<file path="src/rtl/reg_window_manager.sv">
// -----------------------------------------------------------------------------
// reg_window_manager
//
// Purpose:
//   Tracks the current window pointer (CWP) and window invalid mask (WIM) of a
//   register-window file. SAVE moves to window (cwp-1) mod NWIN and RESTORE to
//   (cwp+1) mod NWIN. When the target window is marked invalid in WIM the move
//   is refused and an overflow (SAVE) or underflow (RESTORE) trap is raised.
//   The trap is held until trap_ack. Direct CWP/WIM writes (WRPSR/WRWIM paths)
//   always win over SAVE/RESTORE in the same cycle.
//
// Parameters:
//   NWIN  number of register windows (2..32)
//   CWPW  width of CWP-sized fields, 2**CWPW >= NWIN
//
// Ports:
//   Clk       in   rising-edge clock
//   Clr       in   asynchronous active-high reset
//   save      in   SAVE request
//   restore   in   RESTORE request
//   cwp_we    in   direct CWP write enable
//   cwp_din   in   direct CWP write data (CWPW)
//   wim_we    in   direct WIM write enable
//   wim_din   in   direct WIM write data (NWIN)
//   trap_ack  in   trap handler acknowledge
//   cwp       out  current window pointer (CWPW)
//   wim       out  window invalid mask (NWIN)
//   overflow  out  SAVE hit an invalid window, held until acknowledged
//   underflow out  RESTORE hit an invalid window, held until acknowledged
//   trap_win  out  window index whose WIM bit caused the trap (CWPW)
//   busy      out  high while a trap is pending
//   op_err    out  one-cycle pulse on an illegal request
//
// Configuration macro:
//   RWM_AUTO_WIM_EN  when defined, acknowledging a trap reloads WIM with a
//                    one-hot mask next to the trapping window (a direct WIM
//                    write in the same cycle takes precedence). When not
//                    defined, WIM changes only by direct write or reset.
// -----------------------------------------------------------------------------
module reg_window_manager #(
    parameter int NWIN = 8,
    parameter int CWPW = 3
) (
    input  logic            Clk,
    input  logic            Clr,
    input  logic            save,
    input  logic            restore,
    input  logic            cwp_we,
    input  logic [CWPW-1:0] cwp_din,
    input  logic            wim_we,
    input  logic [NWIN-1:0] wim_din,
    input  logic            trap_ack,
    output logic [CWPW-1:0] cwp,
    output logic [NWIN-1:0] wim,
    output logic            overflow,
    output logic            underflow,
    output logic [CWPW-1:0] trap_win,
    output logic            busy,
    output logic            op_err
);

    // Reject configurations where CWP cannot address every window.
    if ((1 << CWPW) < NWIN) begin : g_bad_cwpw
        $error("reg_window_manager: CWPW too narrow for NWIN");
    end

    typedef enum logic {
        ST_IDLE = 1'b0,
        ST_TRAP = 1'b1
    } state_t;

    localparam logic [CWPW-1:0] LP_LAST   = CWPW'(NWIN - 1);
    localparam logic [CWPW:0]   LP_NWIN_X = (CWPW + 1)'(NWIN);

    // Window below v, wrapping from 0 to the last window.
    function automatic logic [CWPW-1:0] f_win_below(input logic [CWPW-1:0] v);
        logic [CWPW-1:0] res;
        if (v == {CWPW{1'b0}}) begin
            res = LP_LAST;
        end else begin
            res = v - CWPW'(1);
        end
        return res;
    endfunction

    // Window above v, wrapping from the last window to 0.
    function automatic logic [CWPW-1:0] f_win_above(input logic [CWPW-1:0] v);
        logic [CWPW-1:0] res;
        if (v == LP_LAST) begin
            res = {CWPW{1'b0}};
        end else begin
            res = v + CWPW'(1);
        end
        return res;
    endfunction

`ifdef RWM_AUTO_WIM_EN
    // One-hot mask with only window idx marked invalid.
    function automatic logic [NWIN-1:0] f_onehot(input logic [CWPW-1:0] idx);
        logic [NWIN-1:0] res;
        res      = {NWIN{1'b0}};
        res[idx] = 1'b1;
        return res;
    endfunction
`endif

    state_t          r_state;
    logic [CWPW-1:0] r_cwp;
    logic [NWIN-1:0] r_wim;
    logic            r_ovf;
    logic            r_unf;
    logic [CWPW-1:0] r_trap_win;
    logic            r_op_err;

    state_t          w_state_nx;
    logic [CWPW-1:0] w_cwp_nx;
    logic [NWIN-1:0] w_wim_nx;
    logic            w_ovf_nx;
    logic            w_unf_nx;
    logic [CWPW-1:0] w_trap_win_nx;
    logic            w_op_err_nx;

    logic [CWPW-1:0] w_save_tgt;
    logic [CWPW-1:0] w_rest_tgt;
    logic            w_direct;
    logic            w_din_ok;

    assign w_save_tgt = f_win_below(r_cwp);
    assign w_rest_tgt = f_win_above(r_cwp);
    assign w_direct   = cwp_we | wim_we;
    assign w_din_ok   = ({1'b0, cwp_din} < LP_NWIN_X);

    // Next-state decode: window moves and trap entry/exit, then direct writes on top.
    always_comb begin
        w_state_nx    = r_state;
        w_cwp_nx      = r_cwp;
        w_wim_nx      = r_wim;
        w_ovf_nx      = r_ovf;
        w_unf_nx      = r_unf;
        w_trap_win_nx = r_trap_win;
        w_op_err_nx   = 1'b0;

        case (r_state)
            ST_IDLE: begin
                if (w_direct) begin
                    // Direct writes own this cycle; SAVE/RESTORE are dropped
                    // silently, even if both are asserted.
                    w_state_nx = ST_IDLE;
                end else if (save && restore) begin
                    w_op_err_nx = 1'b1;
                end else if (save) begin
                    if (r_wim[w_save_tgt]) begin
                        w_ovf_nx      = 1'b1;
                        w_trap_win_nx = w_save_tgt;
                        w_state_nx    = ST_TRAP;
                    end else begin
                        w_cwp_nx = w_save_tgt;
                    end
                end else if (restore) begin
                    if (r_wim[w_rest_tgt]) begin
                        w_unf_nx      = 1'b1;
                        w_trap_win_nx = w_rest_tgt;
                        w_state_nx    = ST_TRAP;
                    end else begin
                        w_cwp_nx = w_rest_tgt;
                    end
                end else begin
                    w_state_nx = ST_IDLE;
                end
            end

            ST_TRAP: begin
                // SAVE/RESTORE are ignored while a trap is pending.
                if (trap_ack) begin
`ifdef RWM_AUTO_WIM_EN
                    if (r_ovf) begin
                        w_wim_nx = f_onehot(f_win_below(r_trap_win));
                    end else if (r_unf) begin
                        w_wim_nx = f_onehot(f_win_above(r_trap_win));
                    end else begin
                        w_wim_nx = r_wim;
                    end
`endif
                    w_ovf_nx   = 1'b0;
                    w_unf_nx   = 1'b0;
                    w_state_nx = ST_IDLE;
                end else begin
                    w_state_nx = ST_TRAP;
                end
            end

            default: begin
                w_ovf_nx   = 1'b0;
                w_unf_nx   = 1'b0;
                w_state_nx = ST_IDLE;
            end
        endcase

        // Direct writes are honoured in either state and override any
        // automatic WIM reload in the acknowledge cycle.
        if (cwp_we) begin
            if (w_din_ok) begin
                w_cwp_nx = cwp_din;
            end else begin
                w_op_err_nx = 1'b1;
            end
        end else begin
            w_cwp_nx = w_cwp_nx;
        end

        if (wim_we) begin
            w_wim_nx = wim_din;
        end else begin
            w_wim_nx = w_wim_nx;
        end
    end

    // State and output registers; Clr clears everything immediately.
    always_ff @(posedge Clk or posedge Clr) begin
        if (Clr) begin
            r_state    <= ST_IDLE;
            r_cwp      <= {CWPW{1'b0}};
            r_wim      <= {NWIN{1'b0}};
            r_ovf      <= 1'b0;
            r_unf      <= 1'b0;
            r_trap_win <= {CWPW{1'b0}};
            r_op_err   <= 1'b0;
        end else begin
            r_state    <= w_state_nx;
            r_cwp      <= w_cwp_nx;
            r_wim      <= w_wim_nx;
            r_ovf      <= w_ovf_nx;
            r_unf      <= w_unf_nx;
            r_trap_win <= w_trap_win_nx;
            r_op_err   <= w_op_err_nx;
        end
    end

    assign cwp       = r_cwp;
    assign wim       = r_wim;
    assign overflow  = r_ovf;
    assign underflow = r_unf;
    assign trap_win  = r_trap_win;
    assign busy      = (r_state == ST_TRAP);
    assign op_err    = r_op_err;

endmodule
</file>
<file path="config.mk">
export PLATFORM = ihp-sg13g2
export DESIGN_NAME = reg_window_manager
export DESIGN_NICKNAME = d
export VERILOG_FILES = /design/src/rtl/reg_window_manager.sv
export SDC_FILE = /design/constraint.sdc
export NUM_CORES = 1
export LEC_CHECK = 0
export ABC_CLOCK_PERIOD_IN_PS = 3110
export BUFFER_PORTS_ARGS = -buffer_cell sg13g2_buf_1
export CAP_MARGIN = 20
export CORE_MARGIN = 18
export CORE_UTILIZATION = 30
export DETAILED_ROUTE_END_ITERATION = 8
export PLACE_DENSITY = 0.64
export SYNTH_ARGS = -nofsm -noshare
export SYNTH_HDL_FRONTEND = slang
export SYNTH_SLANG_ARGS = --single-unit
export TNS_END_PERCENT = 30
</file>
<file path="constraint.sdc">
create_clock -name Clk -period 3.11 [get_ports Clk]
set_input_delay 0.311 -clock Clk [delete_from_list [all_inputs] [get_ports Clk]]
set_output_delay 0.311 -clock Clk [all_outputs]
set_load 0.02 [all_outputs]
</file>
Word-level counts from Yosys, hierarchy flattened
Index checks and enable logic that the tools add are counted.
Storage, ports and cells
  output and inout port bits: 18
  register bits after elaboration: 18
  input port bits: 18
Cells by class
  magnitude comparators: 2
  muxes and demuxes: 41
  reductions and logical operators: 9
  add/sub/neg operators: 2
  equality and inequality tests: 15
  bitwise gates (word level): 4
Operators by type and width (number)
  3-bit 2-to-1 mux: 14
  1-bit 2-to-1 mux: 22
  2-bit inequality test (second input constant): 11
  6-bit AND reduction: 3
  3-bit by 4-bit < comparator with 1-bit output (second input constant): 2
  1-bit binary-select mux with 3-bit select: 2
  3-bit inequality test (second input constant): 2
  1-bit one-hot mux with 2 select lines: 3
  5-bit AND reduction: 1
  2-bit nonzero test: 2
  3-bit by 1-bit adder with 3-bit output (second input constant): 1
  3-bit == test (second input constant): 1
  3-bit logical NOT: 1
  1-bit NOT: 3
  3-bit nonzero test: 1
  3-bit by 1-bit subtractor with 3-bit output (second input constant): 1
  2-bit by 1-bit inequality test with 1-bit output (second input constant): 1
  1-bit logical AND: 1
  1-bit OR: 1

Depth between registers and ports, before layout
Gate-level depths: netlist (run 1).
  depth in word-level cells: 11
  mapped depth: 6

Worst setup path before layout (run 1)
No wires, ideal clock.
  path type: register -> register
  start point: register r_cwp[0], in the netlist cwp[0]
  end point: register r_trap_win[0], in the netlist trap_win[0]
  buffers on the path: 1
  clock period less this slack: 1.238 ns
  cell stages (with the launch flop): 7
  arrival: 1.116 ns
  setup slack: 1.872 ns
  path through: dfrbpq_1 -> buf_16 -> mux4_1 -> mux2_2 -> nor2_1 -> nor4_2 -> mux2_1
Between the ends
  longest elaborated chain between the ends: 6
  elaborated cells on any way between the ends: 17
  those cells by class: add/sub: 2; eq/ne: 2; mux: 10; reduce/logical: 3
Ends and longest elaborated chain
  start, declared: RTL line 108  | logic [CWPW-1:0] r_cwp;
  start signal, assigned: RTL line 222  | r_cwp <= {CWPW{1'b0}};
  start signal, assigned: RTL line 230  | r_cwp <= w_cwp_nx;
  3-bit by 1-bit subtractor with 3-bit output, or another cell as far along: RTL line 81  | res = v - CWPW'(1);
  3-bit 2-to-1 mux, on equally long branches: RTL line 78, 89
  1-bit binary-select mux with 3-bit select, on equally long branches: RTL line 152, 160
  1-bit 2-to-1 mux, on equally long branches: RTL line 152, 160
  2-bit by 1-bit inequality test with 1-bit output (no line) or 2-bit nonzero test (tied branches)
  6-bit AND reduction (no line)
  end signal, assigned: RTL line 226  | r_trap_win <= {CWPW{1'b0}};
  end signal, assigned: RTL line 234  | r_trap_win <= w_trap_win_nx;
  end, declared: RTL line 112  | logic [CWPW-1:0] r_trap_win;
Several ways; a longest one is shown, not always the timed one. The select of a mux whose other input is x is not followed.
A chain may end at the register's enable or synchronous reset.

Final worst setup path (run 1)
Ends and elaborated chain as after synthesis.

==> results of run 1 <==
metal layers:
metal	wire, µm	GRT usage (%)	vias up
Metal2	1990	11.7	325
Metal5	0	0	-
Metal3	1500	6.39	17
Metal4	107	0	0
Metal1	-	-	414
flip-flops by register name (all words and copies together) (netlist names):
register	count
wim	8
cwp	3
trap_win	3
busy	1
op_err	1
overflow	1
underflow	1
worst paths after layout:
| kind | from | to | slack [ns] | cells after the start |
|---|---|---|---|---|
| setup / recovery | cwp[0]$_DFFE_PP0P_ | trap_win[0]$_DFFE_PP0P_ | 1.77 | 5 |
| hold / removal | trap_ack | underflow$_DFFE_PP0P_ | 0.30 | 2 |
| setup reg to reg | cwp[0]$_DFFE_PP0P_ | trap_win[0]$_DFFE_PP0P_ | 1.77 | 5 |
| hold reg to reg | underflow$_DFFE_PP0P_ | underflow$_DFFE_PP0P_ | 0.31 | 2 |
| max in group asynchronous | Clr | wim[0]$_DFFE_PP0P_ | 2.42 | 3 |
| min in group asynchronous | Clr | wim[5]$_DFFE_PP0P_ | 0.39 | 2 |
through the flow:
stage          total power, mW  std cells
5_1_grt                  0.901        129
3_5_place_dp             0.738        122
2_1_floorplan            0.675         87
6_report                 0.843        129
3_3_place_gp             0.726        122
4_1_cts                  0.853        129
logic make-up after synthesis:
group,Yosys count,synth area share (%)
flip-flops,18,49.2
AO/OA/AOI/OAI,14,7.99
XOR/XNOR,4,3.24
AND/OR/NAND/NOR,23,13.2
multiplexers,16,19.7
buffers and inverters,12,6.68
critical path, delay by kind of cell (launching register included):
kind             cells  cell delay (ns)
and+or+nand+nor      2             0.28
muxes                3             0.61
DFF                  1             0.34
where the power goes:
part | total (mW) | switching, mW | internal, mW
combinational | 0.288 | 0.155 | 0.134
sequential | 0.442 | 0.0461 | 0.396
clock | 0.112 | 0.0513 | 0.0609
total | 0.843 | 0.252 | 0.590
placed cells by master (no fill, tap or decap), drive strengths merged:
cell type	netlist	final
nand2b	2	2
nand3	3	3
nand2	3	3
a221oi	2	2
nor2b	1	1
a22oi	3	3
nor3	3	3
inv	8	10
nor2	6	6
xnor2	4	4
mux2	13	13
nor4	1	1
mux4	3	3
or3	3	3
dfrbpq	18	18
o21ai	5	5
or4	1	1
buf	4	44
a21oi	4	4
synthesized netlist by cell type, drive strengths merged:
| master | count |
|---|---|
| dfrbpq | 18 |
| mux2 | 13 |
| inv | 8 |
| nor2 | 6 |
| o21ai | 5 |
| a21oi | 4 |
| buf | 4 |
| xnor2 | 4 |
| a22oi | 3 |
| mux4 | 3 |
| nand2 | 3 |
| nand3 | 3 |
| nor3 | 3 |
| or3 | 3 |
| a221oi | 2 |
| nand2b | 2 |
| nor2b | 1 |
| nor4 | 1 |
| or4 | 1 |
layout make-up:
class / count / area (µm²)
fill: 384 / 3720
sequential: 18 / 882
multi-input combinational: 57 / 791
timing repair buffer: 39 / 283
clock buffer: 5 / 72.6
inverter: 8 / 45.4
clock inverter: 2 / 10.9
==> impl_summary.md, run 1 <==
Run status
The flow ran to the end, and the final reports show no timing, DRC or antenna violations.

Synth
Synthesis inferred 18 register bits. In this run, distinct cell masters in the synthesized netlist total 24. The number of nets produced by synthesis is 105.

The total of warnings raised by yosys is 1. By area the synthesized netlist is led by sg13g2_dfrbpq_1 (49%), sg13g2_mux2_1 (11%), sg13g2_mux4_1 (6.4%). After synthesis, flip-flops and latches occupy 49.2% of the total area. The share of Yosys cell area claimed by the top area cell type is 49.2%. The cell area after synthesis is 1790 µm². The average instance in the mapped netlist occupies 20.6 µm². Synthesis produced a netlist whose cell count is 87. Summed over all instances, the cell type with the most area after synthesis is sg13g2_dfrbpq_1.

Layout
The number of nets in the finished design is 147. The count of antenna diodes in the layout is 0. The layout overhead on the synthesized area is 16.3%. The utilization of the core after routing is a little over a third. The share of cells above drive strength 1 is between 8 and 9%. After routing the design area is approximately 2100 µm².

Placed design
The standard cell area after detailed placement is 2000 µm². Detailed placement finished with a half-perimeter wire length of about 3000 µm. During placement, the flow inserted port buffers numbering 35. The routability congestion estimate from global placement is 0.520.

Prior to clock tree synthesis, the placed netlist has a worst setup slack of 1.75 ns.

Timing
At the pin with the least slew margin, the transition time is 0.361 ns. The final hold violation count is 0. The worst slew margin relative to its limit is a little under nine tenths. The share of the cycle needed by the critical path after routing is a little over two fifths. The total count of max-transition violations in the final report is 0.

The setup total negative slack is 0 ns. Setup repair after global routing left no endpoint under its margin. Derived from the worst setup path, the maximum achievable clock frequency is 745 MHz.

The worst path meets setup with around 1.8 ns of slack. Final hold analysis gives a worst-case slack of 0.303 ns. The time the worst path needs with I/O delays and setup is 1.34 ns.

The largest clock skew in the final design is approximately 0.003 ns. The max-fanout violation count came to 0. The total of endpoints with negative setup slack in the final report is 0.

Drt
The first detailed-routing pass ran for 4 iterations. The final antenna-violating net count is 0. The ratio of routed vias to standard cells is 5.86. The DRC violation total after the first TritonRoute iteration is 80.

The final layout contains routed wiring with a total length of between 3000 and 4000 µm. The final routed wire length divided by cell count is 27.9 µm. Across all layers, the routed design uses 756 vias. The DRC violation count after routing is 0.

Global routing
The global router's overall resource usage is 4.36%. The via count of the first global-routing pass came to about 800. Summed over all layers, the global routing overflow is 0.

The first-pass GRT wire length is 5700 µm. The maximum number of pins on one net before global-route repair is 9. The number of antenna violations at the first check in global routing is 0.

Die
The starting utilization of the core area is 30.9%. After floorplanning, the core was sized to cover slightly below 6000 µm². The width of the die is 113 µm. The number of rows in the core area is 20. The well tap count is 0. Measured along the y axis, the die boundary spans 113 µm. The top-level I/O count is 36. The floorplan step defined a die boundary enclosing roughly 13000 µm².

Run
The number of maximum-capacitance violations is 0.

Power and ir drop
The total power per unit cell area is 404 nW/µm². The static leakage is 239 nW. The worst-case IR drop observed on VDD is 2680 µV.

CTS
The longest clock path from root to sink contains 2 buffers. The deepest level of the CTS H-tree is 2. In this run, post-CTS hold repair placed 0 buffers. The number of buffers created by CTS is 5.

The insertion delay to the later sink of the worst-skew pair is 0.18 ns. The number of setup buffers added after CTS is 0. The CTS root buffer is sg13g2_buf_4.

The TritonCTS clock tree is built. The TritonCTS sink count is 18. Gates resized during post-CTS repair numbered 0. Clock-pin slew was measured on the worst setup and hold paths at 0.04 ns.

Setup path
The slowest stage of the critical path is the sg13g2_dfrbpq_1 cell. The worst setup path is of the reg -> reg kind. The critical path's largest stage delay is 0.34 ns. The startpoint type of the worst setup path is a flip-flop. The arrival time at the worst endpoint is 1.41 ns. The critical path goes through mux4_1 -> mux2_2 -> nor2_1 -> nor4_2 -> mux2_1. The category of the worst setup path capture point is a flip-flop.

The maximum fanout encountered on the critical timing path is 8. Data on the critical path is required at its endpoint by 3.18 ns.

Min path
The path class of the tightest hold or removal check is in -> reg.
No activity file was read; power rests on OpenSTA's default activity.
==> run 2: changes to the inputs <==
--- a/config.mk
+++ b/config.mk
@@ -5,7 +5,7 @@
 export SDC_FILE = /design/constraint.sdc
 export NUM_CORES = 1
 export LEC_CHECK = 0
-export ABC_CLOCK_PERIOD_IN_PS = 3110
+export ABC_CLOCK_PERIOD_IN_PS = 1250
 export BUFFER_PORTS_ARGS = -buffer_cell sg13g2_buf_1
 export CAP_MARGIN = 20
 export CORE_MARGIN = 18
==> constraint.sdc (replaced) <==
create_clock -name Clk -period 1.25 [get_ports Clk]
set_input_delay 0.125 -clock Clk [delete_from_list [all_inputs] [get_ports Clk]]
set_output_delay 0.125 -clock Clk [all_outputs]
set_load 0.02 [all_outputs]
==> run 2 against run 1 <==
  * Sequential power is 140% higher
  * Routed wire length shrank 1.0%
  * Register-to-register slack got worse by 1.7 ns
  * Global-route usage down 0.21 points
  * Final area grew 3.1%
  * First-iteration DRC count rose by 36%
  * Non-clock buffer count up 8
  * Sequential cell count stayed put
  * Via count rose by 6.5%
  * Hold slack worse by 0.20 ns
==> impl_summary.md, run 2 (same netlist as run 1, synthesis figures left out) <==
Setup path
The category of the worst setup path capture point is a flip-flop. Along the worst path, the maximum fanout reaches 5. The highest-delay cell along the critical path is sg13g2_dfrbpq_1. The startpoint type of the worst setup path is a flip-flop. At the worst endpoint, the arrival time is 1.26 ns. The buffer and inverter count on the worst path is 2. For the worst setup path, the data required time is 1.31 ns. For this run, the slowest stage of the critical path takes 0.21 ns. In this design, the largest share of critical-path delay is due to simple AND/OR/NAND/NOR gates. The worst setup path is of the reg -> reg kind. The critical path goes through or3_1 -> nor3_2 -> a221oi_1 -> buf_2 -> buf_1 -> o21ai_1 -> nand3_1.

Placed design
The HPWL after detailed placement is 2940 µm. The number of placed instances, taps included, is 128. Routability-driven placement finished with a final weighted congestion of 0.511.

The count of buffers inserted at the top-level ports is 35. In this run the cell area measured after placement is 2040 µm².

Timing
The time the worst path needs with I/O delays and setup is 1.19 ns. The largest clock skew in the final design is 0.00394 ns. The max-fanout violation count is 0. The final hold violation count is 0. The worst slew margin relative to its limit is approximately nine tenths. The total count of max-transition violations in the final report was 0. Setup violations remaining at the end of the flow were counted as 0. In the finished design, the share of the clock period the worst path needs comes to around 96%.

The slew of the pin with the lowest slew margin is 0.236 ns. Static timing analysis puts the maximum clock frequency at 837 MHz.

Die
In this run the horizontal extent of the chip is 113 µm. The number of rows in the core area is 20. The design received a total of 0 well taps at floorplan. The total die area is 12800 µm². Measured along the y axis, the die boundary spans 113 µm. The floorplan step defined a core boundary enclosing between 5000 and 6000 µm². During I/O placement, the number of pins put on the boundary was 36. The starting utilization of the core area is 30.9%.

Drt
For this block, the routed nets add up to 3570 µm of wire. The detailed router put a total of 1950 µm of wire on Metal2. The DRC violation total after the first TritonRoute iteration is approximately 110. Detailed routing placed a total of about 110 µm of wire on Metal4.

For this run, design rule violations remaining after detail routing come to 0. In the routed layout, each cell is associated on average with a via count of 5.88. For this block, the via count after detailed routing is between 800 and 900.

The final antenna-violating net count is 0. The Metal3 wire length is 1510 µm. The final routed wire length divided by cell count is 26.0 µm. The number of optimization iterations in the first detailed-route pass is 4. The detailed router used layers up to and including Metal4.

Layout
The flip-flop count of the largest register after layout is 8. The library cell used most frequently in the layout, excluding fill and tap cells, is sg13g2_buf_1. In the layout the commonest cells are sg13g2_buf_1 (46), sg13g2_dfrbpq_1 (17), sg13g2_mux2_1 (11).

The count of cells in the finished layout, fillers not included, comes to between 100 and 150. The count of antenna diodes in the layout is 0. The number of nets in the finished design is 155. Relative to the synthesized area, the layout overhead comes to 19.9%. The design area is 2150 µm². The share of cells above drive strength 1 is ~10%.

Power and ir drop
In this run, the combinational gates consume 36.6% of the power. Net switching is 30.0% of the power. The total power per unit cell area is 997 nW/µm². The internal power of the cells totals 1.50 mW. The register share of total power is ~51%. VDD sags by at most 8770 µV. The static leakage is 237 nW.

The switching power is approximately 0.64 mW. The design draws 2.14 mW. The clock network burns 13.0% of the power.

Min path
In this run the worst hold path is classified as in -> reg.

Run status
The flow ran to the end, and the final reports show no timing, DRC or antenna violations.

CTS
The clock reaches the later pin of the worst-skew pair after 0.18 ns. Counting along the longest clock path gives a buffer depth of 2. The number of hold buffers added after CTS was 0. The number of buffers created by CTS is 5. The CTS root buffer is sg13g2_buf_4. The TritonCTS clock tree is built.

The TritonCTS sink count is 18. The deepest level of the CTS H-tree is 2. After clock tree synthesis, the clock-pin slew on the worst setup and hold paths is 0.04 ns.

Global routing
The via count of the first global-routing pass is 826. The number of antenna violations at the first check in global routing is 0. The global router's overall resource usage is 4.14%. The first-pass GRT wire length is between 5000 and 6000 µm. The maximum number of pins on one net before global-route repair is 9. The residual overflow from global routing is 0.

Run
The number of maximum-capacitance violations is 0.
==> run 2: worst register-to-register path, stage by stage, from the launching register on <==
cell and delay, ns:
sg13g2_dfrbpq_1 0.21, sg13g2_or3_1 0.20, sg13g2_nor3_2 0.15, sg13g2_a221oi_1 0.14, sg13g2_buf_2 0.13, sg13g2_buf_1 0.07
sg13g2_o21ai_1 0.09, sg13g2_nand3_1 0.09
==> run 2: final timing paths <==
check,from,to,slack (ns),cells after the start
worst max-delay path,busy$_DFF_PP0_,cwp[2]$_DFFE_PP0P_,0.06,7
worst min-delay path,trap_ack,overflow$_DFFE_PP0P_,0.11,2
worst max register to register,busy$_DFF_PP0_,cwp[2]$_DFFE_PP0P_,0.06,7
worst min register to register,underflow$_DFFE_PP0P_,underflow$_DFFE_PP0P_,0.29,2
max in group asynchronous,Clr,cwp[1]$_DFFE_PP0P_,0.77,3
min in group asynchronous,Clr,wim[5]$_DFFE_PP0P_,0.19,2
==> run 2: routing by layer <==
| layer | track usage (%) | up-vias |
|---|---|---|
| Metal1 | - | 427 |
| Metal2 | 10.6 | 357 |
| Metal3 | 6.36 | 21 |
| Metal4 | 0.114 | 0 |
| Metal5 | 0 | - |
==> run 2: final cells by class <==
| class | count | area, µm² |
|---|---|---|
| flip-flops and latches | 18 | 884 |
| clock inverters | 2 | 10.9 |
| inverters | 8 | 45.4 |
| repair buffers | 47 | 343 |
| multi-input cells | 57 | 795 |
| clock buffers | 5 | 72.6 |
| fillers | 372 | 3660 |
==> run 2: metrics by stage <==
stage	setup WS [ns]	util (%)	hold WS (ns)	TNS [ns]
floorplan	0.0121	-	0.201	0
global placement	0.0340	35.2	0.281	0
detailed placement	0.0359	35.2	0.278	0
CTS	0.00269	36.7	0.102	0
global route	-0.0282	37.0	0.110	-0.0282
finish	0.0558	37.0	0.105	0
==> run 2: power by group through the flow <==
stage	logic, mW	registers, mW	clock network (mW)
after global placement	0.744	1.08	0
final	0.783	1.08	0.278
after global routing	0.871	1.10	0.308
after CTS	0.771	1.08	0.285
after floorplan	0.529	1.15	0
after detailed placement	0.760	1.09	0
==> run 2: timing repair <==
item,in CTS,in global routing
setup buffers,0,2
gates resized for setup,0,2
hold endpoints to repair,0,0
setup endpoints to repair,0,6
==> run 3: changes to the inputs <==
--- a/config.mk
+++ b/config.mk
@@ -11,7 +11,7 @@
 export CORE_MARGIN = 18
 export CORE_UTILIZATION = 30
 export DETAILED_ROUTE_END_ITERATION = 8
-export PLACE_DENSITY = 0.64
+export PLACE_DENSITY = 0.52
 export SYNTH_ARGS = -nofsm -noshare
 export SYNTH_HDL_FRONTEND = slang
 export SYNTH_SLANG_ARGS = --single-unit
==> run 3 against run 2 <==
  * First-iteration DRC count shrank 61%
  * Power is essentially flat
  * Hold slack gained 0.0041 ns
  * Non-clock buffer count grew 2
  * Routed wire length grew 0.70%
  * Sequential cell count is the same
  * Final area grew 0.59%
  * Die area is the same
  * Count of clock-buffer cells in the layout is the same
  * Fmax grew 2.9%
  * Largest cell class unchanged
  * Largest power group unchanged
==> impl_summary.md, run 3 (same netlist as run 1, synthesis figures left out) <==
Run status
The flow ran to the end, and the final reports show no timing, DRC or antenna violations.

Setup path
The maximum fanout encountered on the critical timing path is 4. The critical path goes through mux4_1 -> mux2_2 -> nor2_2 -> nor4_2 -> mux2_1. Together, buffers and inverters on the worst path number 0.

The arrival time at the worst endpoint is ~1.2 ns. For the worst setup path, the data required time is between 1 and 1.5 ns. The critical path crosses 5 cells after its start point. For this design, the slowest cell found on the critical path is sg13g2_mux4_1. The worst setup path is captured at a flip-flop. The worst setup path is launched from a flip-flop. The critical path's largest stage delay is 0.24 ns. The worst reg2reg path depth is 5.

The class of the most critical setup path is reg -> reg. The cell family contributing the most delay on the critical path is multiplexers.

Layout
The design area is 2160 µm². The number of antenna diodes in the final layout is 0. The register with the most flip-flops in the layout has 8 of them. The commonest non-fill, non-tap cell in the layout is sg13g2_buf_1. The count of cells in the finished layout, fillers not included, comes to roughly 140.

Leaving out fill and tap cells, the most frequent cells in the layout are sg13g2_buf_1 (49), sg13g2_dfrbpq_1 (17), sg13g2_mux2_1 (11). The post-route netlist has 9.35% of its cells at a drive strength greater than 1. The number of nets in the finished design is 157. Relative to the synthesized area, the layout overhead comes to 20.6%.

Power and ir drop
The combinational share of power is 36.4%. Sequential cells burn 50.2% of the power. In this run switching power makes up 29.9% of total power. The total power per unit cell area is a little under 1000 nW/µm². The total power draw is 2.14 mW. Summed over all cells, the static leakage comes to 236 nW.

Summed over all nets, the switching power comes to 0.640 mW. The worst-case IR drop observed on VDD is 3880 µV. Per report_power, the clock group accounts for 13.4% of the total. The cell internal power dissipation is 1.50 mW.

Run
The number of maximum-capacitance violations is 0.

Timing
The max-fanout violation count is 0. At the pin with the least slew margin, the transition time is around 0.24 ns. The share of the cycle needed by the critical path after routing is 92.8%. After routing, the total negative slack on setup checks comes to 0 ns. The worst path meets setup with 0.0900 ns of slack. Clock skew on the completed layout was measured at roughly 0.0039 ns. The total count of max-transition violations in the final report is 0. Setup violations remaining at the end of the flow were counted as 0. Static timing analysis puts the maximum clock frequency at between 800 and 900 MHz. The smallest clock period supported by the final layout is computed as 1.16 ns.

The final hold violation count is 0. The worst slew margin relative to its limit is 90.5%.

Placed design
The routability congestion estimate from global placement is 0.499. The count of buffers inserted at the top-level ports is 35. The minimum setup slack after placement is 0.0201 ns. The post-detailed-placement half-perimeter wirelength is 3050 µm. Once placement finished, the instance area stood at between 2000 and 2500 µm².

The number of placed instances, taps included is 129.

Global routing
The maximum number of pins on one net before global-route repair is 9. The global router's overall resource usage is 4.25%. The total overflow left after global routing is 0. The number of antenna violations at the first check in global routing is 0.

The first global-routing pass estimated 5680 µm of wire. The via count of the first global-routing pass is between 800 and 900.

Drt
The via count is 788. The number of optimization iterations in the first detailed-route pass is 3. After detailed routing, the total wire length is roughly 3600 µm. The final antenna-violating net count is 0. After detailed routing, the Metal4 layer carries 34 µm of wire. Dividing the detail-routed wire length by the instance count gives 25.8 µm. In this run, the number of DRC markers left after iteration 0 of detailed routing was 42. Using the TritonRoute via totals, the vias-per-cell ratio works out to 5.67. The topmost layer with routed signal wires is Metal4. The DRC violation count after routing is 0. The Metal3 wire length is roughly 1800 µm.

For this block, wires on Metal2 add up to 1790 µm.

Min path
The worst hold path belongs to the class in -> reg. The worst hold path passes through 2 cells.

Die
The flow inserted 0 tap cells. The floorplan die height is 113 µm. The width of the die is 113 µm.

The die covers 12800 µm². The number of rows in the core area is 20. The starting utilization of the core area is 30.9%. The region available for standard cell placement spans 5810 µm². For this design the top-level I/O count stands at 36.

CTS
The tree built by TritonCTS fans out to 18 sinks. The deepest level of the CTS H-tree is 2. The TritonCTS clock tree is built. The number of buffers between clock root and the deepest sink is 2. The insertion delay to the later sink of the worst-skew pair is 0.19 ns. The tree is rooted in a sg13g2_buf_4.

The number of buffers created by CTS is 5. Clock-pin slew was measured on the worst setup and hold paths at 0.04 ns.
[run 3: per-stage QoR]
step / hold slack (ns) / utilization, %
after floorplan: 0.201 / -
after global placement: 0.277 / 35.3
after detailed placement: 0.293 / 35.3
after CTS: 0.104 / 36.8
after global routing: 0.107 / 37.3
final: 0.109 / 37.3
[run 3: worst paths after layout]
path	start	end	slack [ns]
setup reg to reg	cwp[0]$_DFFE_PP0P_	trap_win[1]$_DFFE_PP0P_	0.09
min in group asynchronous	Clr	wim[5]$_DFFE_PP0P_	0.21
setup / recovery	cwp[0]$_DFFE_PP0P_	trap_win[1]$_DFFE_PP0P_	0.09
max in group asynchronous	Clr	wim[0]$_DFFE_PP0P_	0.77
hold reg to reg	underflow$_DFFE_PP0P_	underflow$_DFFE_PP0P_	0.30
hold / removal	trap_ack	underflow$_DFFE_PP0P_	0.11
[run 3: timing repair]
action | in CTS | in global routing
endpoints found under the setup margin | 0 | 6
setup buffers | 0 | 3
hold buffers | 0 | 0
resized for setup | 0 | 2
[run 3: final cells by class]
| class | count | area (µm²) |
|---|---|---|
| clock buffers | 5 | 72.6 |
| inverters | 8 | 45.4 |
| flip-flops and latches | 18 | 884 |
| clock inverters | 2 | 10.9 |
| repair buffers | 49 | 356 |
| multi-input cells | 57 | 795 |
| fillers | 377 | 3640 |
[run 3: routing by layer]
metal	vias up	GRT usage, %
Metal5	-	0
Metal4	0	0
Metal3	10	7.54
Metal2	344	9.69
Metal1	434	-
[run 3: power by group through the flow]
stage	Clock [mW]	Sequential [mW]	Combinational, mW
floorplan	0	1.15	0.529
global placement	0	1.08	0.760
detailed placement	0	1.09	0.766
CTS	0.300	1.08	0.768
global route	0.325	1.09	0.872
finish	0.287	1.08	0.781
